**config.mk**
```make
export PLATFORM = ihp-sg13g2
export DESIGN_NAME = fifo_rd_ctrl
export DESIGN_NICKNAME = d
export VERILOG_FILES = /design/src/rtl/fifo_rd_ctrl.sv
export SDC_FILE = /design/constraint.sdc
export NUM_CORES = 1
export LEC_CHECK = 0
export BUFFER_PORTS_ARGS = -buffer_cell sg13g2_buf_2
export CAP_MARGIN = 20
export CORE_MARGIN = 22
export CORE_UTILIZATION = 60
export CTS_BUF_LIST = sg13g2_buf_16
export CTS_CLUSTER_DIAMETER = 50
export DETAILED_ROUTE_END_ITERATION = 12
export HOLD_SLACK_MARGIN = 0.02
export PLACE_DENSITY = 0.87
export SYNTH_ARGS = -nofsm -noshare
export SYNTH_HDL_FRONTEND = slang
export SYNTH_SLANG_ARGS = --single-unit
```
**constraint.sdc**
```tcl
create_clock -name rd_clk -period 1.5 [get_ports rd_clk]
set_input_delay 0.075 -clock rd_clk [delete_from_list [all_inputs] [get_ports rd_clk]]
set_output_delay 0.075 -clock rd_clk [all_outputs]
set_load 0.01 [all_outputs]
```
**src/rtl/fifo_rd_ctrl.sv**
```systemverilog
// fifo_rd_ctrl: FIFO read-side controller with a 2-entry skid buffer, burst framing and delivered-word count
module fifo_rd_ctrl #(
    parameter int data_width = 16,
    parameter int burst_len  = 4,
    parameter int cnt_width  = 16
) (
    input  logic                  rd_clk,
    input  logic                  rst,
    input  logic                  fifo_empty,
    input  logic                  fifo_valid,
    input  logic [data_width-1:0] fifo_dout,
    output logic                  fifo_rd_en,
    output logic                  out_valid,
    output logic [data_width-1:0] out_data,
    output logic                  out_last,
    input  logic                  out_ready,
    output logic                  busy,
    output logic [cnt_width-1:0]  word_cnt,
    output logic                  ovf_err
);
    localparam int bw = burst_len > 1 ? $clog2(burst_len) : 1;
    localparam logic [bw-1:0] last_idx = bw'(burst_len - 1);
    typedef enum logic [1:0] {IDLE, ACTIVE, STALL} state_t;
    state_t                r_state;
    logic [1:0]            r_occ;
    logic                  r_pend;
    logic                  r_rst_d;
    logic                  r_ovf;
    logic [data_width-1:0] r_buf0;
    logic [data_width-1:0] r_buf1;
    logic [bw-1:0]         r_bcnt;
    logic [cnt_width-1:0]  r_word_cnt;
    logic                  w_pop;
    logic                  w_push;
    logic [1:0]            w_base;
    logic [1:0]            w_occ_n;
    assign w_pop      = out_valid && out_ready;
    assign w_push     = fifo_valid && r_pend;
    assign w_base     = r_occ - {1'b0, w_pop};
    assign w_occ_n    = w_base + {1'b0, w_push};
    // an in-flight read counts as occupied so the buffer can never overflow
    assign fifo_rd_en = !rst && !fifo_empty && ({1'b0, r_occ} + {2'b0, r_pend} - {2'b0, w_pop} <= 3'd1);
    assign out_valid  = r_occ != 2'd0;
    assign out_data   = r_buf0;
    assign out_last   = out_valid && r_bcnt == last_idx;
    assign busy       = r_state != IDLE;
    assign word_cnt   = r_word_cnt;
    assign ovf_err    = r_ovf;
    always_ff @(posedge rd_clk) begin
        if (rst) begin
            r_state    <= IDLE;
            r_occ      <= '0;
            r_pend     <= 1'b0;
            r_rst_d    <= 1'b1;
            r_ovf      <= 1'b0;
            r_buf0     <= '0;
            r_buf1     <= '0;
            r_bcnt     <= '0;
            r_word_cnt <= '0;
        end else begin
            r_rst_d    <= 1'b0;
            r_occ      <= w_occ_n;
            r_pend     <= fifo_rd_en;
            if (w_pop) r_buf0 <= r_buf1;
            if (w_push && w_base == 2'd0) r_buf0 <= fifo_dout;
            if (w_push && w_base == 2'd1) r_buf1 <= fifo_dout;
            if (w_pop) r_bcnt <= r_bcnt == last_idx ? '0 : r_bcnt + 1'b1;
            r_word_cnt <= r_word_cnt + cnt_width'(w_pop);
            // a stale read return right after reset is dropped silently
            if (fifo_valid && !r_pend && !r_rst_d) r_ovf <= 1'b1;
            r_state    <= (w_occ_n == 2'd0 && !fifo_rd_en) ? IDLE :
                          (w_occ_n != 2'd0 && !out_ready) ? STALL : ACTIVE;
        end
    end
endmodule

```
Yosys cells after proc, flatten, opt, wreduce, memory -nomap -nowiden --
Index checks and enable logic that the tools add are counted.
Storage, ports and cells: bits in registers 57, latch bits 0, bits in writable memories 0, memory bits (read-only) 0, word-level logic and storage cells 47, memories 0
Cells by class: $add $sub $neg 6, multipliers 0, divide/modulo/power cells 0, order comparisons 1, eq/ne operators 2, shift-type cells 0, mux-type cells 5, bitwise gates (word level) 0, reductions and logical operators 24
Operators with widths (count):
- $mux 16 | 2
- $add 16x1->16 | 1
- $logic_and 1x1->1 | 11
- $reduce_bool 2->1 | 4
- $logic_not 1->1 | 6
- $logic_not 2->1 | 2
- $mux 2 | 2
- $add 2x1->3 | 1
- $le 3x1->1 const B | 1
- $sub 3x1->3 | 1
- $add 2x1->2 | 1
- $add 2x1->2 const B | 1
- $eq 2x1->1 const B | 1
- $eq 2x2->1 const B | 1
- $reduce_or 2->1 | 1
- $sub 2x1->2 | 1
- $mux 1 | 1

Longest topological paths before layout --
Gate-level depths: netlist of the first run.
word-level depth 8, depth in mapped cells 7

Worst setup path before layout of the first run --
Ideal clock, no wire load.
path type reg2reg, start point register r_word_cnt[0], in the netlist word_cnt[0], end point register r_word_cnt[11], in the netlist word_cnt[11], arrival 926 ps, data required time 1378 ps, slack 452 ps, cell stages (with the launch flop) 6, buffers on the path 1, clock period less this slack 1048 ps, cell sequence dfrbpq_1 nand3_1 or4_1 buf_4 or3_1 a21oi_1
Between the ends: longest elaborated chain between the ends 1
RTL lines:
- start, declared | line 32 | logic [cnt_width-1:0] r_word_cnt;
- start signal, assigned | line 68 | r_word_cnt <= r_word_cnt + cnt_width'(w_pop);
- $add 16x1->16 | line 68
No other way between the ends. A chain may end at the register's enable or synchronous reset.

Worst setup path after layout of the first run --
start point register r_occ[1], end point register r_buf0[5], in the netlist out_data[5]
Between the ends: longest elaborated chain between the ends 6, elaborated cells on any way between the ends 7
RTL lines:
- start, declared | line 25 | logic [1:0] r_occ;
- start signal, assigned | line 62 | r_occ <= w_occ_n;
- $reduce_bool 2->1 | line 43 | assign out_valid = r_occ != 2'd0;
- $logic_and 1x1->1 | line 37 | assign w_pop = out_valid && out_ready;
- $sub 2x1->2 | line 39 | assign w_base = r_occ - {1'b0, w_pop};
- $logic_not 2->1 | line 65 | if (w_push && w_base == 2'd0) r_buf0 <= fifo_dout;
- $logic_and 1x1->1 | line 65
- $mux 16 / $reduce_bool 2->1 (equally long branches)
- end signal, assigned | line 64 | if (w_pop) r_buf0 <= r_buf1;
- end signal, assigned | line 65
- end, declared | line 29 | logic [data_width-1:0] r_buf0;
Parallel ways exist; a longest one is shown, timed or not.

==> results of run 1 <==
==> worst max-delay path: cells and delay by family, from the launching register on <==
| family | cells | cell delay [ns] |
|---|---|---|
| buffers and inverters | 2 | 0.45 |
| DFF | 1 | 0.22 |
| muxes | 1 | 0.21 |
| AOI/OAI and AO/OA | 1 | 0.14 |
| and+or+nand+nor | 2 | 0.12 |
==> cells in the mapped netlist, types with 3 or more instances <==
cell and number:
or3_1 4, or2_1 3, nand3_1 23, xnor2_1 5, inv_1 6, buf_4 4
mux2_1 19, nor2b_1 6, a21oi_1 22, buf_2 9, o21ai_1 26, nor2_1 50
nand2_1 8, nor3_1 23, dfrbpq_1 57, buf_8 3, buf_1 10, xor2_1 6
==> flip-flops by register name, summed over array words and instances, names as in the netlist <==
signal	flops
r_buf1	16
r_state	2
out_data	16
r_pend	1
word_cnt	16
r_bcnt	2
ovf_err	1
r_occ	2
r_rst_d	1
==> what timing repair did <==
| item | in CTS | in global routing |
|---|---|---|
| setup endpoints to repair | 0 | 0 |
| hold buffers | 1 | 0 |
| hold endpoints to repair | 1 | 0 |
==> path summary, 6_finish.rpt <==
| path | startpoint | to | depth (start not counted) |
|---|---|---|---|
| worst max-delay path | r_occ[1] | out_data[5] | 6 |
| worst min-delay path | rst | word_cnt[10] | 2 |
| worst min register to register | r_buf1[15] | r_buf1[15] | 2 |
| worst max register to register | r_occ[1] | out_data[5] | 6 |
==> area by class of cell <==
class / count / area (sq um) / share of cell area
multi-input cells: 213 / 2140 / 0.307
inverters: 6 / 32.7 / 0.00470
tie cells: 57 / 414 / 0.0595
clock inverters: 7 / 38.1 / 0.00548
repair buffers: 90 / 766 / 0.110
clock buffers: 17 / 771 / 0.111
flip-flops and latches: 57 / 2790 / 0.402
==> cells by family after synthesis <==
| logic type | share of synthesized area |
|---|---|
| and+or+nand+nor | 0.218 |
| DFF | 0.532 |
| AOI/OAI and AO/OA | 0.0922 |
| buffers and inverters | 0.0601 |
| muxes | 0.0657 |
| xor gates and xnor gates | 0.0304 |
| other | 0.00138 |
==> where the power goes <==
part,internal [mW],switching [mW]
combinational,0.0697,0.104
sequential,2.10,0.0129
clock,1.64,0.563
total,3.81,0.680
==> layout by cell type, fill, tap and decap left out <==
cell	n
buf_2	57
dfrbpq_1	57
tiehi	57
nor2_1	50
buf_1	32
o21ai_1	26
nor3_1	23
nand3_1	23
a21oi_1	22
mux2_1	19
buf_16	17
inv_1	13
nand2_1	8
nor2b_1	6
xor2_1	6
xnor2_1	5
or3_1	4
or2_1	3
a22oi_1	2
and3_1	2
nand2b_1	2
nand4_1	2
and2_1	1
nand3b_1	1
nand2_2	1
nor4_2	1
or4_1	1
or3_2	1
a21o_1	1
nor3_2	1
nor4_1	1
a221oi_1	1
dlygate4sd3_1	1
==> per-layer routing <==
metal,up-vias,track usage
Metal3,39,0.107
Metal5,-,0
Metal4,3,0
Metal2,1069,0.209
Metal1,1317,-
==> through the flow <==
stage	instances	cell area (sq um)	power (mW)	hold WS, ns
global placement	422	6120	2.29	0.211
global route	447	6950	4.60	0.0220
floorplan	359	5660	2.23	0.107
detailed placement	422	6120	2.30	0.220
CTS	447	6950	4.52	0.0239
finish	447	6950	4.49	0.0358
==> impl_metrics.tcl, run 1 <==
set metrics [dict create \
    outcome "complete, but fails checks" \
    violations "max-fanout violations" \
    clockRootBuffer "buf_16" \
    grt_pass1_vias 2467 \
    period_share 0.842 \
    metal4_length_um 289 \
    dieHeight_um 138 \
    final_hold_viol_count 0 \
    slew_headroom 0.907 \
    worstPathArrival_ns 1.35 \
    ant_nets 0 \
    cp-start-kind "flip-flop" \
    hold_path_class "primary input to flip-flop" \
    crit_type "flip-flop to flip-flop" \
    worst_clock_skew_ns 0.0108 \
    worst_pin_slew_ns 0.234 \
    routabilityCongestion 0.520 \
    grt_start_max_net_pins 17 \
    report.final.slew_viol_count 0 \
    drc 0 \
    num_antenna_cells 0 \
    setup_viol 0 \
    taps 0 \
    place_ws_ns 0.257 \
    fillers 327 \
    cp_slowest_stage_delay_ns 0.26 \
    wl_metal2_mm 5.75 \
    core_sq_um 8450 \
    ys_warn_count 1 \
    yosys.area.top_type "dfrbpq_1" \
    synth_area_sq_um 5250 \
    via_per_inst 5.43 \
    finalSetupTns_ns 0 \
    post-cts-setup-buffers 0 \
    maxCapViolCount 0 \
    grt_pass1_wl_mm 15.9 \
    antenna_found_initial 0 \
    power_density_nw_per_um2 647 \
    cpMaxStageDelayCell "buf_1" \
    wl_per_cell_um 22.6 \
    clk_pin_slew_ns 0.02 \
    synthFlopType "dfrbpq_1" \
    post-route-min-period_ns 1.26 \
    cp_common_cell "buf_1" \
    layout_setup_ws_ns 0.238 \
    cts_tree "done" \
    fin_util 0.823 \
    cts_resized 0 \
    vias 2428 \
    postRouteWirelength_mm 10.1 \
    dr.max_layer_used "Metal5" \
    die-area_sq_um 18900 \
    area_delta_synth_final_pct 32.3 \
    dp_hpwl_mm 7.75 \
    h-tree-depth 4 \
    grt_use_total 0.0758 \
    peakVddDrop_uv 3560 \
    yosysSeqAreaShare 0.532 \
    cp-end-kind "flip-flop" \
    num_rows 24 \
    synthCells 303 \
    clk_path_buf_depth 2 \
    clk_latency_ns 0.21 \
    ys_types 33 \
    overflow 0 \
    layout.nets 463 \
    die_w_um 138 \
    dr_wl_metal3_mm 4.04 \
    p_leak_nw 147 \
    fmax_mhz 792 \
    initial_core_util 0.622 \
    path_max_fanout 8 \
    port_buffers 57 \
    numCtsBuffers 17 \
    pin_count 58 \
    drt_iter0_drc 141 \
    drv_fanout 1 \
    cp_cell_sequence "o21ai_1, buf_1, buf_1, mux2_1, nor2_1, nor3_1" \
    ff2ff_setup_slack_ns 0.24 \
    rsz0062_at_grt "false" \
    synth_top_area_share 0.532 \
    synth_area_leaders "dfrbpq_1 53%, nor2_1 6.9%, mux2_1 6.6%" \
    synth_seq_cells 57 \
    drt-pass1-iter-count 4 \
    final_layout_size_suffix_gt1_frac 0.174 \
    avgSynthCellArea_sq_um 17.3 \
    critPathRequiredTime_ns 1.59 \
    cts_sinks 57 \
]
Note: power is estimated with default switching activity, not from simulation.
==> run 2, diff against run 1 <==
Settings changed: CORE_UTILIZATION 60 to 56, PLACE_DENSITY 0.87 to 0.82.
Clock period 1.5 ns to 1.3 ns, I/O delays scaled along.
==> impl_metrics.tcl, run 2 (synthesized netlist as in run 1, its figures left out) <==
set metrics [dict create \
    outcome "complete, but fails checks" \
    violations "max-fanout violations" \
    maxCapViolCount 0 \
    clk_latency_ns 0.21 \
    finalSetupTns_ns 0 \
    routabilityCongestion 0.510 \
    cp-startpoint "r_occ[0]" \
    numCtsBuffers 17 \
    reg2reg_from "r_occ[0]" \
    pin_count 58 \
    whs_ns 0.0417 \
    final_layout_size_suffix_gt1_frac 0.188 \
    cts_sinks 57 \
    crit_type "flip-flop to flip-flop" \
    r2r_end "out_data[13]" \
    num_rows 25 \
    clk_path_buf_depth 2 \
    final_cell_mix "64 x buf_2, 57 x dfrbpq_1, 57 x tiehi, 50 x nor2_1, 32 x buf_1" \
    critPathRequiredTime_ns 1.39 \
    worstPathArrival_ns 1.33 \
    grt_start_max_net_pins 17 \
    antenna_found_initial 0 \
    worst_clock_skew_ns 0.00644 \
    period_share 0.957 \
    grt_pass1_wl_mm 16.7 \
    p_leak_nw 182 \
    grt_pass1_vias 2536 \
    fmax_mhz 804 \
    clockRootBuffer "buf_16" \
    slew_headroom 0.886 \
    cp-start-kind "flip-flop" \
    die-area_sq_um 19800 \
    path_max_fanout 8 \
    clk_pin_slew_ns 0.02 \
    taps 0 \
    power_density_nw_per_um2 739 \
    num_antenna_cells 0 \
    worst_pin_slew_ns 0.286 \
    initial_core_util 0.576 \
    cp-end-kind "flip-flop" \
    layout.nets 474 \
    setup_viol 0 \
    drt-pass1-iter-count 4 \
    die_w_um 141 \
    ff2ff_setup_slack_ns 0.06 \
    final_hold_viol_count 0 \
    rsz0062_at_grt "false" \
    peakVddDrop_uv 8650 \
    dp_hpwl_mm 8.12 \
    cts_tree "done" \
    layout_commonest_cell "buf_2" \
    hold_path_class "primary input to flip-flop" \
    grt_use_total 0.0778 \
    overflow 0 \
    report.final.slew_viol_count 0 \
    drt_iter0_drc 165 \
    wl_per_cell_um 23.9 \
    cts_resized 0 \
    ant_nets 0 \
    port_buffers 57 \
    crit_end "out_data[13]" \
    r2r_cells 6 \
    dieHeight_um 141 \
    core_sq_um 9120 \
    h-tree-depth 4 \
    vias 2572 \
    area_delta_synth_final_pct 34.9 \
    post-route-min-period_ns 1.24 \
    drv_fanout 1 \
    postRouteWirelength_mm 11.0 \
    via_per_inst 5.62 \
    drc 0 \
]
[run 2: cell count changes in the layout (fill, tap and decap cells not counted), sizes merged]
cell,previous run,this run
buf,106,114
dlygate4sd3,1,4
[run 2: metrics by stage]
step / util / cell area [sq um] / instances / setup slack [ns] / power (mW)
after detailed placement: 0.678 / 6180 / 426 / 0.0817 / 2.66
after CTS: 0.774 / 7060 / 454 / 0.0438 / 5.25
after global placement: 0.678 / 6180 / 426 / 0.157 / 2.65
after global routing: 0.777 / 7090 / 458 / 0.00577 / 5.35
final: 0.777 / 7090 / 458 / 0.0558 / 5.24
after floorplan: - / 5660 / 359 / 0.252 / 2.58
[run 2: worst min path at each step]
stage                  startpoint         end  depth (start not counted)
floorplan                     rst     r_rst_d                          0
global placement       fifo_empty      r_pend                          2
detailed placement     fifo_empty      r_pend                          2
CTS                  fifo_dout[7]   r_buf1[7]                          3
global route        fifo_dout[14]  r_buf1[14]                          3
finish              fifo_dout[13]  r_buf1[13]                          3
[run 2: final cells by class]
class | instances | area, sq um
clock buffers | 17 | 771
clock inverters | 7 | 38.1
fillers | 370 | 2030
inverters | 6 | 32.7
multi-input cells | 213 | 2140
flip-flops and latches | 57 | 2790
tie cells | 57 | 414
repair buffers | 101 | 902
[run 2: critical path: stages, from the launching register on]
cell and delay, ns:
dfrbpq_1 0.21, o21ai_1 0.14, buf_2 0.17, buf_1 0.25
mux2_1 0.22, nor2_1 0.09, nor3_1 0.05
[run 2: timing repair]
item,in CTS,in global routing
setup buffers,0,4
setup endpoints to repair,0,3
hold buffers,4,0
hold endpoints to repair,4,0
[run 2: metal layers]
metal	wire length, um	global-route usage	up-vias	part of all wire
Metal4	251	0.000712	0	0.023
Metal3	4290	0.105	59	0.39
Metal2	6420	0.221	1181	0.59
Metal5	0	0	-	0
Metal1	-	-	1332	-
[run 2: power by group]
| group | switching, mW | internal, mW |
|---|---|---|
| logic | 0.128 | 0.0912 |
| registers | 0.0142 | 2.42 |
| clock network | 0.685 | 1.90 |
| total | 0.827 | 4.41 |
==> run 3, diff against run 2 <==
Settings changed: BUFFER_PORTS_ARGS -buffer_cell sg13g2_buf_2 to default, CORE_UTILIZATION 56 to 60, CTS_CLUSTER_SIZE from default to 5, DONT_BUFFER_PORTS from default to 1, PLACE_DENSITY 0.82 to 0.79.
==> impl_metrics.tcl, run 3 (synthesized netlist as in run 1, its figures left out) <==
set metrics [dict create \
    outcome "complete, but fails checks" \
    violations "max-fanout violations" \
    ant_nets 0 \
    grt_pass1_vias 2333 \
    worstPathArrival_ns 1.31 \
    final_cell_mix "57 x dfrbpq_1, 57 x tiehi, 50 x nor2_1, 34 x buf_1, 26 x o21ai_1" \
    via_per_inst 5.76 \
    hold_path_class "primary input to flip-flop" \
    h-tree-depth 4 \
    clockRootBuffer "buf_16" \
    p_seq_frac 0.470 \
    worst_pin_slew_ns 0.210 \
    maxCapViolCount 0 \
    grt_start_max_net_pins 54 \
    ff2ff_setup_slack_ns 0.07 \
    placed_cells_incl_taps 361 \
    overflow 0 \
    place_area_sq_um 5580 \
    core_sq_um 8450 \
    multi_input_area_sq_um 2140 \
    port_buffers 0 \
    path_max_fanout 8 \
    dieHeight_um 138 \
    drt_iter0_drc 112 \
    p_int_mw 4.40 \
    drv_fanout 1 \
    busiest_layer "Metal2" \
    p_comb_frac 0.036 \
    die-area_sq_um 18900 \
    period_share 0.947 \
    layout.nets 430 \
    clkPwrFrac 0.493 \
    post-route-min-period_ns 1.23 \
    fin_util 0.803 \
    routabilityCongestion 0.518 \
    cpMaxStageDelayCell "dfrbpq_1" \
    final_layout_size_suffix_gt1_frac 0.0580 \
    fmax_mhz 812 \
    grt_use_total 0.0761 \
    die_w_um 138 \
    wl_per_cell_um 24.8 \
    antenna_found_initial 0 \
    drt-pass1-iter-count 4 \
    drc 0 \
    final_hold_viol_count 0 \
    whs_ns 0.0273 \
    pin_count 58 \
    power_density_nw_per_um2 766 \
    power.switching_fraction 0.153 \
    rsz0062_at_grt "false" \
    setup_viol 0 \
    fillers 333 \
    peakVddDrop_uv 7280 \
    metal3_usage 0.103 \
    cp-end-kind "flip-flop" \
    taps 0 \
    cp_cell_sequence "o21ai_1, buf_2, buf_1, mux2_1, nor2_1, nor3_1" \
    postRouteWirelength_mm 10.3 \
    layout.cells.non_filler 414 \
    clk_pin_slew_ns 0.02 \
    cp_slowest_stage_delay_ns 0.21 \
    clk_path_buf_depth 2 \
    p_leak_nw 155 \
    vias 2385 \
    num_antenna_cells 0 \
    p_sw_uw 797 \
    slew_headroom 0.916 \
    cts_sinks 57 \
    grt_pass1_wl_mm 16.0 \
    metal2_usage 0.216 \
    grt_use_metal4 0 \
    dp_hpwl_mm 7.07 \
    cp-start-kind "flip-flop" \
    critPathRequiredTime_ns 1.38 \
    initial_core_util 0.622 \
    crit_type "flip-flop to flip-flop" \
    clk_latency_ns 0.21 \
    cts_tree "done" \
    seqCellArea_sq_um 2790 \
    numCtsBuffers 17 \
    design_area_sq_um 6780 \
    finalSetupTns_ns 0 \
    worst_clock_skew_ns 0.00592 \
    num_rows 24 \
    area_delta_synth_final_pct 29.2 \
    report.final.slew_viol_count 0 \
]
run 3: area by class of cell:
type | instances | area share
Inverter | 6 | 0.00481
Clock inverter | 7 | 0.00562
Sequential cell | 57 | 0.412
Clock buffer | 17 | 0.114
Timing Repair Buffer | 57 | 0.0885
Multi-Input combinational cell | 213 | 0.315
Tie cell | 57 | 0.0610
run 3: worst paths after layout:
| check | startpoint | cells after the start | to |
|---|---|---|---|
| hold reg to reg | r_buf1[15] | 2 | r_buf1[15] |
| setup / recovery | r_occ[1] | 6 | out_data[0] |
| hold / removal | fifo_empty | 2 | r_state[0] |
| setup reg to reg | r_occ[1] | 6 | out_data[0] |
run 3: power by group through the flow:
| stage | registers [mW] | logic, mW | clock network (mW) |
|---|---|---|---|
| after floorplan | 2.46 | 0.121 | 0 |
| after global placement | 2.46 | 0.112 | 0 |
| after detailed placement | 2.47 | 0.116 | 0 |
| after CTS | 2.45 | 0.176 | 2.58 |
| after global routing | 2.45 | 0.208 | 2.66 |
| final | 2.45 | 0.189 | 2.56 |
run 3: worst max-delay path, delay by kind of cell, from the launching register on:
family | cells | cell delay (ns)
buffers and inverters | 2 | 0.39
flip-flops | 1 | 0.21
multiplexers | 1 | 0.20
AND/OR/NAND/NOR | 2 | 0.16
AO/OA/AOI/OAI | 1 | 0.15
run 3: repair_timing:
action	in CTS	in global routing
setup buffers	0	0
resized for setup	0	2
hold buffers	20	0
endpoints found under the hold margin	54	0
setup endpoints to repair	0	5
run 3: layer usage:
| layer | part of all wire | wire (um) | vias to the layer above |
|---|---|---|---|
| Metal2 | 0.58 | 5970 | 1105 |
| Metal5 | 0 | 0 | - |
| Metal1 | - | - | 1250 |
| Metal4 | 0.013 | 135 | 0 |
| Metal3 | 0.41 | 4170 | 30 |
run 3: stage by stage:
stage	power (mW)	worst slack, ns
6_report	5.20	0.0689
5_1_grt	5.32	0.00661
4_1_cts	5.21	0.0396
3_5_place_dp	2.58	0.105
3_3_place_gp	2.58	0.158
2_1_floorplan	2.58	0.252
